[config.mk]
export PLATFORM = ihp-sg13g2
export DESIGN_NAME = fa_serial_adder
export DESIGN_NICKNAME = d
export VERILOG_FILES = /design/src/rtl/fa_ser_pkg.sv /design/src/rtl/fa_ser_shreg.sv /design/src/rtl/fa_serial_adder.sv
export SDC_FILE = /design/constraint.sdc
export NUM_CORES = 1
export LEC_CHECK = 0
export ABC_AREA = 1
export BUFFER_PORTS_ARGS = -buffer_cell sg13g2_buf_1
export CAP_MARGIN = 20
export CELL_PAD_IN_SITES_DETAIL_PLACEMENT = 1
export CELL_PAD_IN_SITES_GLOBAL_PLACEMENT = 2
export CORE_MARGIN = 24
export CORE_UTILIZATION = 36
export DETAILED_ROUTE_END_ITERATION = 6
export PLACE_DENSITY = 0.81
export SYNTH_ARGS = -nofsm -noshare
export SYNTH_HDL_FRONTEND = slang
export SYNTH_HIERARCHICAL = 1
export SYNTH_SLANG_ARGS = --single-unit
[constraint.sdc]
create_clock -name clk -period 1.15 [get_ports clk]
set_input_delay 0.23 -clock clk [delete_from_list [all_inputs] [get_ports clk]]
set_output_delay 0.23 -clock clk [all_outputs]
set_load 0.02 [all_outputs]
[src/rtl/fa_ser_pkg.sv]
// Shared types and defaults for the bit-serial full-adder controller.
package fa_ser_pkg;

   typedef enum logic [1:0] {
      IDLE = 2'd0,
      RUN  = 2'd1,
      DONE = 2'd2
   } state_e;

   localparam int WIDTH_DEF  = 8;
   localparam int SETTLE_DEF = 1;

endpackage

[src/rtl/fa_ser_shreg.sv]
// WIDTH-bit register with synchronous clear, parallel load and right shift
// taking a serial bit in at the MSB.
module fa_ser_shreg #(
   parameter int WIDTH = 8
) (
   input  logic             clk,
   input  logic             rst_n,
   input  logic             clr,
   input  logic             load,
   input  logic             shift,
   input  logic [WIDTH-1:0] load_val,
   input  logic             ser_in,
   output logic [WIDTH-1:0] q
);

   logic [WIDTH-1:0] q_d;
   logic [WIDTH-1:0] q_q;

   // Clear beats load beats shift.
   always_comb begin
      q_d = q_q;
      if (clr) begin
         q_d = {WIDTH{1'b0}};
      end else if (load) begin
         q_d = load_val;
      end else if (shift) begin
         q_d = {ser_in, q_q[WIDTH-1:1]};
      end else begin
         q_d = q_q;
      end
   end

   always_ff @(posedge clk) begin
      if (!rst_n) begin
         q_q <= {WIDTH{1'b0}};
      end else begin
         q_q <= q_d;
      end
   end

   assign q = q_q;

endmodule

[src/rtl/fa_serial_adder.sv]
// Bit-serial adder controller: drives an external 1-bit full-adder cell LSB-first
// and assembles its Sum/C_out into a registered WIDTH-bit result with carry out.
module fa_serial_adder
   import fa_ser_pkg::*;
#(
   parameter int WIDTH  = WIDTH_DEF,
   parameter int SETTLE = SETTLE_DEF
) (
   input  logic             clk,
   input  logic             rst_n,
   input  logic             in_valid,
   output logic             in_ready,
   input  logic [WIDTH-1:0] op_a,
   input  logic [WIDTH-1:0] op_b,
   input  logic             c_in,
   output logic             out_valid,
   input  logic             out_ready,
   output logic [WIDTH-1:0] sum,
   output logic             cout,
   output logic             fa_a,
   output logic             fa_b,
   output logic             fa_cin,
   input  logic             fa_sum,
   input  logic             fa_cout
);

   localparam int BW = $clog2(WIDTH);
   localparam int SW = $clog2(SETTLE + 1);
   localparam logic [BW-1:0] BIT_LAST    = BW'(WIDTH - 1);
   localparam logic [SW-1:0] SETTLE_LAST = SW'(SETTLE - 1);

   state_e           state_q;
   state_e           state_d;
   logic             in_ready_q;
   logic             in_ready_d;
   logic             out_valid_q;
   logic             out_valid_d;
   logic [WIDTH-1:0] sum_q;
   logic [WIDTH-1:0] sum_d;
   logic             cout_q;
   logic             cout_d;
   logic             carry_q;
   logic             carry_d;
   logic [BW-1:0]    bit_cnt_q;
   logic [BW-1:0]    bit_cnt_d;
   logic [SW-1:0]    settle_cnt_q;
   logic [SW-1:0]    settle_cnt_d;

   logic             op_load;
   logic             op_clr;
   logic             sr_shift;
   logic [WIDTH-1:0] opa_sr;
   logic [WIDTH-1:0] opb_sr;
   logic [WIDTH-1:0] sum_sr;
   logic [WIDTH-1:0] sum_next;
   logic             sr_bits_unused;

   // Operand registers are cleared when idle so their LSBs hold the FA drives at 0.
   fa_ser_shreg #(.WIDTH(WIDTH)) u_opa_sr (
      .clk      (clk),
      .rst_n    (rst_n),
      .clr      (op_clr),
      .load     (op_load),
      .shift    (sr_shift),
      .load_val (op_a),
      .ser_in   (1'b0),
      .q        (opa_sr)
   );

   fa_ser_shreg #(.WIDTH(WIDTH)) u_opb_sr (
      .clk      (clk),
      .rst_n    (rst_n),
      .clr      (op_clr),
      .load     (op_load),
      .shift    (sr_shift),
      .load_val (op_b),
      .ser_in   (1'b0),
      .q        (opb_sr)
   );

   fa_ser_shreg #(.WIDTH(WIDTH)) u_sum_sr (
      .clk      (clk),
      .rst_n    (rst_n),
      .clr      (1'b0),
      .load     (op_load),
      .shift    (sr_shift),
      .load_val ({WIDTH{1'b0}}),
      .ser_in   (fa_sum),
      .q        (sum_sr)
   );

   assign sum_next       = {fa_sum, sum_sr[WIDTH-1:1]};
   assign sr_bits_unused = ^{opa_sr[WIDTH-1:1], opb_sr[WIDTH-1:1], sum_sr[0]};

   // Next-state, handshake and sampling control.
   always_comb begin
      state_d      = state_q;
      in_ready_d   = in_ready_q;
      out_valid_d  = out_valid_q;
      sum_d        = sum_q;
      cout_d       = cout_q;
      carry_d      = carry_q;
      bit_cnt_d    = bit_cnt_q;
      settle_cnt_d = settle_cnt_q;
      op_load      = 1'b0;
      op_clr       = 1'b0;
      sr_shift     = 1'b0;

      case (state_q)
         IDLE: begin
            if (in_valid && in_ready_q) begin
               op_load      = 1'b1;
               carry_d      = c_in;
               bit_cnt_d    = {BW{1'b0}};
               settle_cnt_d = {SW{1'b0}};
               in_ready_d   = 1'b0;
               state_d      = RUN;
            end else begin
               carry_d = 1'b0;
            end
         end
         RUN: begin
            if (settle_cnt_q == SETTLE_LAST) begin
               sr_shift     = 1'b1;
               settle_cnt_d = {SW{1'b0}};
               if (bit_cnt_q == BIT_LAST) begin
                  // Last bit: publish result and park the FA drives at 0.
                  op_clr      = 1'b1;
                  sum_d       = sum_next;
                  cout_d      = fa_cout;
                  carry_d     = 1'b0;
                  bit_cnt_d   = {BW{1'b0}};
                  out_valid_d = 1'b1;
                  state_d     = DONE;
               end else begin
                  carry_d   = fa_cout;
                  bit_cnt_d = bit_cnt_q + BW'(1);
               end
            end else begin
               settle_cnt_d = settle_cnt_q + SW'(1);
            end
         end
         DONE: begin
            if (out_valid_q && out_ready) begin
               out_valid_d = 1'b0;
               in_ready_d  = 1'b1;
               state_d     = IDLE;
            end else begin
               out_valid_d = 1'b1;
            end
         end
         default: begin
            op_clr       = 1'b1;
            carry_d      = 1'b0;
            bit_cnt_d    = {BW{1'b0}};
            settle_cnt_d = {SW{1'b0}};
            out_valid_d  = 1'b0;
            in_ready_d   = 1'b1;
            state_d      = IDLE;
         end
      endcase
   end

   // State, counters, carry and registered outputs.
   always_ff @(posedge clk) begin
      if (!rst_n) begin
         state_q      <= IDLE;
         in_ready_q   <= 1'b1;
         out_valid_q  <= 1'b0;
         sum_q        <= {WIDTH{1'b0}};
         cout_q       <= 1'b0;
         carry_q      <= 1'b0;
         bit_cnt_q    <= {BW{1'b0}};
         settle_cnt_q <= {SW{1'b0}};
      end else begin
         state_q      <= state_d;
         in_ready_q   <= in_ready_d;
         out_valid_q  <= out_valid_d;
         sum_q        <= sum_d;
         cout_q       <= cout_d;
         carry_q      <= carry_d;
         bit_cnt_q    <= bit_cnt_d;
         settle_cnt_q <= settle_cnt_d;
      end
   end

   assign in_ready  = in_ready_q;
   assign out_valid = out_valid_q;
   assign sum       = sum_q;
   assign cout      = cout_q;
   assign fa_a      = opa_sr[0];
   assign fa_b      = opb_sr[0];
   assign fa_cin    = carry_q;

endmodule

==> results of run 1 <==
stage by stage:
step	std cells	total power [W]	instance area [µm²]	hold WS, ns	utilization [%]
floorplan	329	0.00233	4370	0.281	-
global placement	376	0.00240	4630	0.285	43.0
detailed placement	376	0.00241	4630	0.289	43.0
CTS	385	0.00303	4760	0.190	44.2
global route	388	0.00315	4790	0.194	44.5
finish	388	0.00300	4790	0.201	44.5
worst max-delay path: stages, from the launching register on:
cell,delay [ns]
dfrbpq_1,0.22
inv_1,0.08
nand2_2,0.06
inv_2,0.07
buf_8,0.10
nor2_2,0.10
buf_1,0.13
nand2_1,0.06
a21oi_1,0.08
layer usage:
layer / vias up / global-route usage [%] / share of wire (%)
Metal1: 1071 / - / -
Metal2: 771 / 12.5 / 57
Metal3: 6 / 6.96 / 42
Metal4: 0 / 0 / 0.51
Metal5: - / 0 / 0
timing repair:
item | CTS | global route
endpoints found under the setup margin | 0 | 13
setup buffers | 0 | 3
gates resized for setup | 0 | 2
report_power, final:
part | internal, W | switching, W
Clock | 0.000287 | 0.000320
Sequential | 0.00198 | 0.0000302
Combinational | 0.000158 | 0.000217
sequential cells by signal, summed over array words and instances, names as in the netlist:
signal / cells
u_opa_sr/q: 8
fa_cin: 1
state_q: 2
cout: 1
sum: 8
bit_cnt_q: 3
u_opb_sr/q: 8
out_valid: 1
u_sum_sr/q: 7
in_ready: 1
layout make-up:
type / instances / area (µm²)
tie cells: 50 / 363
fillers: 826 / 5980
multi-input cells: 216 / 1750
clock buffers: 9 / 131
inverters: 16 / 94.3
repair buffers: 57 / 497
flip-flops and latches: 40 / 1960
worst max-delay path by stage:
stage,end,startpoint,depth (start not counted)
6_report,u_opa_sr/q[4],state_q[1],8
3_3_place_gp,u_sum_sr/q[1],in_valid,10
5_1_grt,u_opa_sr/q[7],in_ready,10
3_5_place_dp,u_sum_sr/q[6],in_valid,10
4_1_cts,u_sum_sr/q[6],state_q[0],8
2_1_floorplan,u_opa_sr/q[0],in_ready,9
==> qor.csv, run 1 <==
stage;metric;value;unit
drt;antenna_left;0;
placed_design;routabilityCongestion;0.486;
die;die_x;154;µm
drt;route.detailed.drc;0;
worst_setup_path;arrival;1.13;ns
die;io_pins;37;
clock_network;cts-buffers-inserted;9;
power;p_per_area;625;nW/µm²
clock_network;cts.root.buffer_cell;buf_4;
final_layout;n_antenna_cell;0;
drt;dr.pass1.iters;4;
final_layout;layout.nets;413;
worst_setup_path;reg2reg_setup_slack;0.13;ns
die;n_tap_cell;0;
timing;timing.final.crit_share;89.0;%
final_layout;layout_common_cells;121 x nand2_1, 46 x buf_1, 40 x tiehi;
die;fp.coreArea;10800;µm²
global_routing;grt_overflow_total;0;
global_routing;grt_pass1_vias;2003;
drt;drt-vias-per-instance;4.76;
drt;wl_per_cell;19.6;µm
global_routing;antenna_found_initial;0;
timing;fmax;977;MHz
clock_network;clk_pin_slew_worst_paths;0.04;ns
worst_setup_path;worstSetupPathType;register to register;
worst_setup_path;end_kind;register;
clock_network;cts.path.max_buffers;2;
synth;avgSynthCellArea;14.3;µm²
timing;fanout_violations;0;
global_routing;grt_use_total;4.71;%
drt;routed_wl;7.62;mm
final_layout;drive_gt1_share;8.51;%
drt;drtIter0Drc;61;
clock_network;cts_sinks;40;
min_path;hold_path_depth;3;
worst_setup_path;required;1.25;ns
placed_design;place_hpwl;5.93;mm
timing;tightest_slew;0.169;ns
timing;fin_setup_tns;0;ns
die;std_cell_rows;27;
timing;setup_viol;0;
global_routing;grt_pass1_wl;12.5;mm
final_layout;area_delta_synth_final;18.4;%
min_path;hold_path_startpoint;fa_cout;
worst_setup_path;worstPathMaxFanout;7;
timing;slew_violations;0;
global_routing;grt_max_degree;9;
placed_design;io_buffers;36;
timing;relSlewSlack;93.3;%
power;irDropWorstVdd;5510;µV
drt;dr_wl_metal4;39;µm
run;maxCapViolations;0;
min_path;hp-class;input pin to register;
placed_design;pre_cts_slack;0.0369;ns
clock_network;postCtsHoldBufs;0;
clock_network;h-tree-depth;3;
drt;route.metal3.wl;3.24;mm
die;die_h;154;µm
worst_setup_path;reg2reg_depth;8;
timing;hold_viol;0;
clock_network;clk_latency;0.23;ns
die;dieArea;23700;µm²
synth;yosysWarningCount;6;
timing;skew;0.00427;ns
synth;syn-cell-area;4050;µm²
drt;num_vias;1848;
worst_setup_path;r2r_start;state_q[1];
synth;synthCells;284;
run_status;outcome;completed;
timing;min_period;1.02;ns
final_layout;final_common_cell;nand2_1;
timing;setup_ws;0.126;ns
power;cellLeakagePower;349;nW
worst_setup_path;reg2reg_to;u_opa_sr/q[4];
clock_network;cts_tree;built;
worst_setup_path;start_kind;register;
drt;metal2_length;4.34;mm
timing;rsz0062_at_grt;false;
min_path;hold_end;cout;
die;start_util;37.6;%
(Power assumes the default switching activity.)
==> inputs of run 2 (changes only) <==
--- a/config.mk
+++ b/config.mk
@@ -8,5 +8,4 @@
 export ABC_AREA = 1
 export BUFFER_PORTS_ARGS = -buffer_cell sg13g2_buf_1
-export CAP_MARGIN = 20
 export CELL_PAD_IN_SITES_DETAIL_PLACEMENT = 1
 export CELL_PAD_IN_SITES_GLOBAL_PLACEMENT = 2
==> constraint.sdc (replaced) <==
create_clock -name clk -period 1.15 [get_ports clk]
set_input_delay 0 -clock clk [delete_from_list [all_inputs] [get_ports clk]]
set_output_delay 0 -clock clk [all_outputs]
set_load 0.02 [all_outputs]
==> run 2 against run 1 <==
Against the previous run:
- first-iteration DRC count increased by 11%
- cell area decreased by 0.34%
- core utilization shrank 0.15 points
- sequential power about the same
- worst setup slack worse by 0.029 ns
- register-to-register slack worse by 0.03 ns
- sequential share of layout area increased by 0.10 points
- sequential cell count is the same
- worst hold slack worse by 0.18 ns
- critical path type unchanged
- critical endpoint is now u_sum_sr/q[7]
- largest cell class unchanged
- highest routed layer unchanged
==> qor.csv, run 2 (same netlist as run 1, synthesis figures left out) <==
stage;metric;value;unit;change
run_status;outcome;completed;;unchanged
clock_network;clk_pin_slew_worst_paths;0.05;ns;was 0.04 ns
power;switchingPower;0.000573;W;was 0.000568 W
drt;dr.pass1.iters;4;;unchanged
timing;timing.final.crit_share;91.6;%;was 89.0%
worst_setup_path;arrival;1.17;ns;was 1.13 ns
timing;fanout_violations;0;;unchanged
worst_setup_path;reg2reg_depth;8;;unchanged
clock_network;cts.path.max_buffers;2;;unchanged
drt;drtIter0Drc;68;;was 61
worst_setup_path;reg2reg_setup_slack;0.1;ns;was 0.13 ns
timing;min_period;1.05;ns;was 1.02 ns
die;n_tap_cell;0;;unchanged
clock_network;h-tree-depth;3;;unchanged
run;maxCapViolations;0;;unchanged
final_layout;layout_common_cells;121 x nand2_1, 47 x buf_1, 40 x dfrbpq_1, 40 x tiehi, 32 x a21oi_1;;was 121 x nand2_1, 46 x buf_1, 40 x tiehi
global_routing;grt_overflow_total;0;;unchanged
drt;route.detailed.drc;0;;unchanged
global_routing;grt_pass1_wl;12.7;mm;was 12.5 mm
power;clkPwrFrac;20.4;%;was 20.3%
timing;tightest_slew;0.199;ns;was 0.169 ns
die;io_pins;37;;unchanged
clock_network;cts-buffers-inserted;9;;unchanged
clock_network;cts_sinks;40;;unchanged
power;p_per_area;626;nW/µm²;was 625 nW/µm²
final_layout;num-fill-cells;827;;was 826
worst_setup_path;critical_path.startpoint;state_q[1];;unchanged
final_layout;final_common_cell;nand2_1;;unchanged
worst_setup_path;worstSetupPathType;register to register;;unchanged
timing;whs;0.0215;ns;was 0.201 ns
min_path;hold_path_startpoint;op_a[2];;was fa_cout
timing;skew;0.00550;ns;was 0.00427 ns
die;start_util;37.6;%;unchanged
die;fp.coreArea;10800;µm²;unchanged
final_layout;n_antenna_cell;0;;unchanged
global_routing;antenna_found_initial;0;;unchanged
min_path;hold_path_depth;4;;was 3
worst_setup_path;worstPathMaxFanout;8;;was 7
final_layout;drive_gt1_share;7.22;%;was 8.51%
final_layout;area_delta_synth_final;18.0;%;was 18.4%
drt;wl_per_cell;20.1;µm;was 19.6 µm
clock_network;post_cts.repair.setup_buffers;0;;unchanged
timing;hold_viol;0;;unchanged
worst_setup_path;reg2reg_to;u_sum_sr/q[7];;was u_opa_sr/q[4]
timing;setup_viol;0;;unchanged
worst_setup_path;start_kind;register;;unchanged
power;irDropWorstVdd;8520;µV;was 5510 µV
global_routing;grt_max_degree;9;;unchanged
die;dieArea;23700;µm²;unchanged
clock_network;cts_tree;built;;unchanged
power;p_comb_share;12.1;%;was 12.5%
timing;relSlewSlack;92.0;%;was 93.3%
timing;rsz0062_at_grt;false;;unchanged
drt;antenna_left;0;;unchanged
drt;routed_wl;7.80;mm;was 7.62 mm
global_routing;grt_use_total;4.86;%;was 4.71%
timing;fmax;950;MHz;was 977 MHz
placed_design;place_hpwl;6.01;mm;was 5.93 mm
drt;drt-vias-per-instance;4.83;;was 4.76
die;die_h;154;µm;unchanged
power;intPower;0.00241;W;was 0.00243 W
drt;num_vias;1873;;was 1,848
die;std_cell_rows;27;;unchanged
min_path;hold_end;u_opa_sr/q[2];;was cout
global_routing;grt_pass1_vias;2058;;was 2,003
timing;fin_setup_tns;0;ns;unchanged
clock_network;clk_latency;0.23;ns;about the same
clock_network;cts.root.buffer_cell;buf_4;;unchanged
worst_setup_path;end_kind;register;;unchanged
power;p_seq_share;67.4;%;was 67.2%
worst_setup_path;r2r_start;state_q[1];;unchanged
die;die_x;154;µm;unchanged
power;total_power;0.00299;W;was 0.00300 W
placed_design;io_buffers;36;;unchanged
power;cellLeakagePower;349;nW;about the same
final_layout;layout.nets;413;;unchanged
min_path;hp-class;input pin to register;;unchanged
placed_design;routabilityCongestion;0.483;;was 0.486
power;p_sw_share;19.2;%;was 18.9%
worst_setup_path;required;1.26;ns;was 1.25 ns
timing;slew_violations;0;;unchanged
## run 2: changes by cell type in the layout (fill, tap and decap cells not counted), sizes merged
| cell | before | now |
|---|---|---|
| buf | 66 | 63 |
| dlygate4sd3 | 0 | 3 |
## run 2: area by class of cell
class	instances	area (µm²)	share of cell area, %
Inverter	16	98.0	2.05
Multi-Input combinational cell	216	1750	36.6
Clock buffer	9	131	2.73
Sequential cell	40	1960	41.0
Timing Repair Buffer	57	479	10.0
Tie cell	50	363	7.60
## run 2: stage by stage
stage	worst slack [ns]	util, %	area (µm²)	cells
finish	0.0969	44.3	4780	388
global route	0.00618	44.3	4780	388
CTS	0.00538	43.9	4740	387
detailed placement	0.0242	42.4	4570	376
global placement	0.0856	42.4	4570	376
floorplan	0.0951	-	4370	329
## run 2: worst max path at each step
stage	to	slack (ns)	cells after the start
2_1_floorplan	u_opa_sr/q[0]	0.1	9
3_3_place_gp	u_sum_sr/q[5]	0.09	8
3_5_place_dp	u_sum_sr/q[5]	0.02	8
4_1_cts	u_sum_sr/q[5]	0.005	8
5_1_grt	u_sum_sr/q[7]	0.006	8
6_report	u_sum_sr/q[7]	0.1	8
## run 2: power groups by stage
stage	Combinational [W]	Clock [W]	Sequential, W
after detailed placement	0.000349	0	0.00204
after CTS	0.000355	0.000641	0.00201
after global placement	0.000345	0	0.00204
after floorplan	0.000298	0	0.00204
after global routing	0.000418	0.000712	0.00202
final	0.000363	0.000611	0.00201
## run 2: metal layers
layer | vias up | track usage [%] | share of wire [%] | routed length [µm]
Metal5 | - | 0 | 0 | 0
Metal4 | 0 | 0 | 0.23 | 18
Metal3 | 3 | 7.20 | 42 | 3250
Metal2 | 794 | 12.9 | 58 | 4530
Metal1 | 1076 | - | - | -
## run 2: critical path, stage by stage (launching register included)
cell and delay, ns:
dfrbpq_1 0.22, inv_1 0.08, nand2_2 0.09, inv_4 0.07, buf_4 0.10, nor2_2 0.15
nand2_1 0.08, nor2b_1 0.08, nor2b_1 0.05
## run 2: what timing repair did
item / CTS / global route
hold endpoints to repair: 2 / 1
gates resized for setup: 0 / 8
hold buffers: 2 / 1
setup endpoints to repair: 0 / 29
==> inputs of run 3 (changes only) <==
==> constraint.sdc (replaced) <==
create_clock -name clk -period 1.15 [get_ports clk]
set_input_delay 0.0575 -clock clk [delete_from_list [all_inputs] [get_ports clk]]
set_output_delay 0.0575 -clock clk [all_outputs]
set_load 0.02 [all_outputs]
==> run 3 against run 2 <==
Against the previous run:
- total power down 0.21%
- critical path depth unchanged
- cell area down 1.0%
- non-clock buffer count down 3
- clock-buffer cell count unchanged
- worst setup slack about the same
- largest power group unchanged
==> qor.csv, run 3 (same netlist as run 1, synthesis figures left out) <==
stage;metric;value;unit;change
worst_setup_path;arrival;1.16;ns;was 1.17 ns
power;total_power;0.00298;W;was 0.00299 W
worst_setup_path;path_cells;inv_1 > nand2_2 > inv_4 > buf_4 > nor2_2 > nand2_1 > nor2b_1 > nor2b_1;;unchanged
drt;top_layer;Metal4;;unchanged
worst_setup_path;start_kind;register;;unchanged
min_path;hp-class;input pin to register;;unchanged
worst_setup_path;worstPathMaxFanout;8;;unchanged
min_path;hold_path_startpoint;fa_cout;;was op_a[2]
final_layout;layout.nets;410;;was 413
worst_setup_path;required;1.26;ns;about the same
worst_setup_path;max_stage_delay;0.22;ns;about the same
run_status;outcome;completed;;unchanged
clock_network;cts.root.buffer_cell;buf_4;;unchanged
global_routing;grt_use_total;4.85;%;was 4.86%
timing;rsz0062_at_grt;false;;unchanged
clock_network;clk_pin_slew_worst_paths;0.05;ns;about the same
placed_design;place_hpwl;6.01;mm;unchanged
drt;metal2_length;4.50;mm;was 4.53 mm
drt;route.metal3.wl;3.25;mm;about the same
global_routing;grt_pass1_vias;2047;;was 2,058
min_path;hold_path_depth;3;;was 4
final_layout;drive_gt1_share;7.27;%;was 7.22%
clock_network;cts-buffers-inserted;9;;unchanged
final_layout;n_antenna_cell;0;;unchanged
die;die_x;154;µm;unchanged
die;dieArea;23700;µm²;unchanged
die;die_h;154;µm;unchanged
drt;wl_per_cell;20.2;µm;was 20.1 µm
timing;skew;0.00550;ns;about the same
power;cellLeakagePower;351;nW;was 349 nW
clock_network;cts_tree;built;;unchanged
placed_design;routabilityCongestion;0.483;;unchanged
die;n_tap_cell;0;;unchanged
timing;relSlewSlack;92.1;%;was 92.0%
placed_design;io_buffers;36;;unchanged
clock_network;clk_latency;0.23;ns;about the same
timing;setup_ws;0.0970;ns;was 0.0969 ns
worst_setup_path;r2r_start;state_q[1];;unchanged
die;std_cell_rows;27;;unchanged
timing;timing.final.crit_share;91.6;%;about the same
timing;fin_setup_tns;0;ns;unchanged
placed_design;pre_cts_slack;0.0242;ns;unchanged
worst_setup_path;crit_slowest_cell;dfrbpq_1;;unchanged
final_layout;final_cells;385;;was 388
timing;fanout_violations;0;;unchanged
drt;routed_wl;7.78;mm;was 7.80 mm
min_path;hold_end;cout;;was u_opa_sr/q[2]
final_layout;utilization;43.9;%;was 44.3%
clock_network;h-tree-depth;3;;unchanged
drt;antenna_left;0;;unchanged
placed_design;dp_cells;376;;unchanged
drt;dr.pass1.iters;4;;unchanged
drt;num_vias;1862;;was 1,873
timing;setup_viol;0;;unchanged
final_layout;layout_common_cells;121 x nand2_1, 47 x buf_1, 40 x dfrbpq_1, 40 x tiehi, 32 x a21oi_1;;unchanged
worst_setup_path;reg2reg_to;u_sum_sr/q[7];;unchanged
power;p_per_area;631;nW/µm²;was 626 nW/µm²
final_layout;final_common_cell;nand2_1;;unchanged
final_layout;area_delta_synth_final;16.8;%;was 18.0%
global_routing;grt_pass1_wl;12.7;mm;about the same
timing;tightest_slew;0.198;ns;was 0.199 ns
final_layout;num-fill-cells;831;;was 827
die;start_util;37.6;%;unchanged
timing;slew_violations;0;;unchanged
timing;min_period;1.05;ns;about the same
global_routing;antenna_found_initial;0;;unchanged
drt;route.detailed.drc;0;;unchanged
timing;hold_viol;0;;unchanged
worst_setup_path;reg2reg_depth;8;;unchanged
clock_network;cts_sinks;40;;unchanged
worst_setup_path;worstSetupPathType;register to register;;unchanged
drt;dr_wl_metal4;34;µm;was 18 µm
run;maxCapViolations;0;;unchanged
worst_setup_path;reg2reg_setup_slack;0.1;ns;about the same
timing;fmax;950;MHz;about the same
clock_network;post_cts.repair.setup_buffers;0;;unchanged
global_routing;grt_max_degree;9;;unchanged
die;fp.coreArea;10800;µm²;unchanged
worst_setup_path;cp_common_cell;nor2b_1;;unchanged
drt;drt-vias-per-instance;4.84;;was 4.83
global_routing;grt_overflow_total;0;;unchanged
clock_network;cts.path.max_buffers;2;;unchanged
die;io_pins;37;;unchanged
power;irDropWorstVdd;8520;µV;unchanged
worst_setup_path;end_kind;register;;unchanged
drt;drtIter0Drc;66;;was 68
[run 3: cell types whose count changed in the layout (fill, tap and decap cells not counted), sizes merged]
cell / previous run / this run
dlygate4sd3: 3 / 0
[run 3: report_power, final]
group	internal (W)	total [W]	switching, W
clock network	0.000287	0.000611	0.000324
registers	0.00198	0.00201	0.0000312
logic	0.000139	0.000356	0.000218
total	0.00241	0.00298	0.000573
[run 3: cell type report]
class,count,area [µm²],share of cell area [%]
Sequential cell,40,1960,41.4
Multi-Input combinational cell,216,1750,37.0
Timing Repair Buffer,54,430,9.09
Tie cell,50,363,7.67
Clock buffer,9,131,2.76
Inverter,16,98.0,2.07
[run 3: stage by stage]
stage / instance area [µm²] / hold slack [ns]
after floorplan: 4370 / 0.153
after global placement: 4570 / 0.261
after detailed placement: 4570 / 0.264
after CTS: 4700 / 0.0196
after global routing: 4730 / 0.0120
final: 4730 / 0.0225
[run 3: worst max-delay path by stage]
stage,start,endpoint,slack (ns),cells after the start
after floorplan,in_ready,u_opa_sr/q[0],0.1,9
after global placement,state_q[0],u_sum_sr/q[5],0.09,8
after detailed placement,state_q[0],u_sum_sr/q[5],0.02,8
after CTS,state_q[0],u_sum_sr/q[5],0.005,8
after global routing,state_q[1],u_sum_sr/q[7],0.006,8
final,state_q[1],u_sum_sr/q[7],0.1,8
[run 3: worst max-delay path: cells and delay by family, from the launching register on]
| kind | cells | cell delay, ns |
|---|---|---|
| buffers and inverters | 3 | 0.25 |
| flip-flops | 1 | 0.22 |
| AND/OR/NAND/NOR | 5 | 0.45 |
[run 3: what timing repair did]
action                     4_1_cts  5_1_grt
resized for setup                0        8
hold buffers                     0        0
setup endpoints to repair        0       29
[run 3: layer usage]
layer   track usage [%]  vias to the layer above
Metal1                -                     1070
Metal2             12.8                      787
Metal3             7.20                        5
Metal4                0                        0
Metal5                0                        -
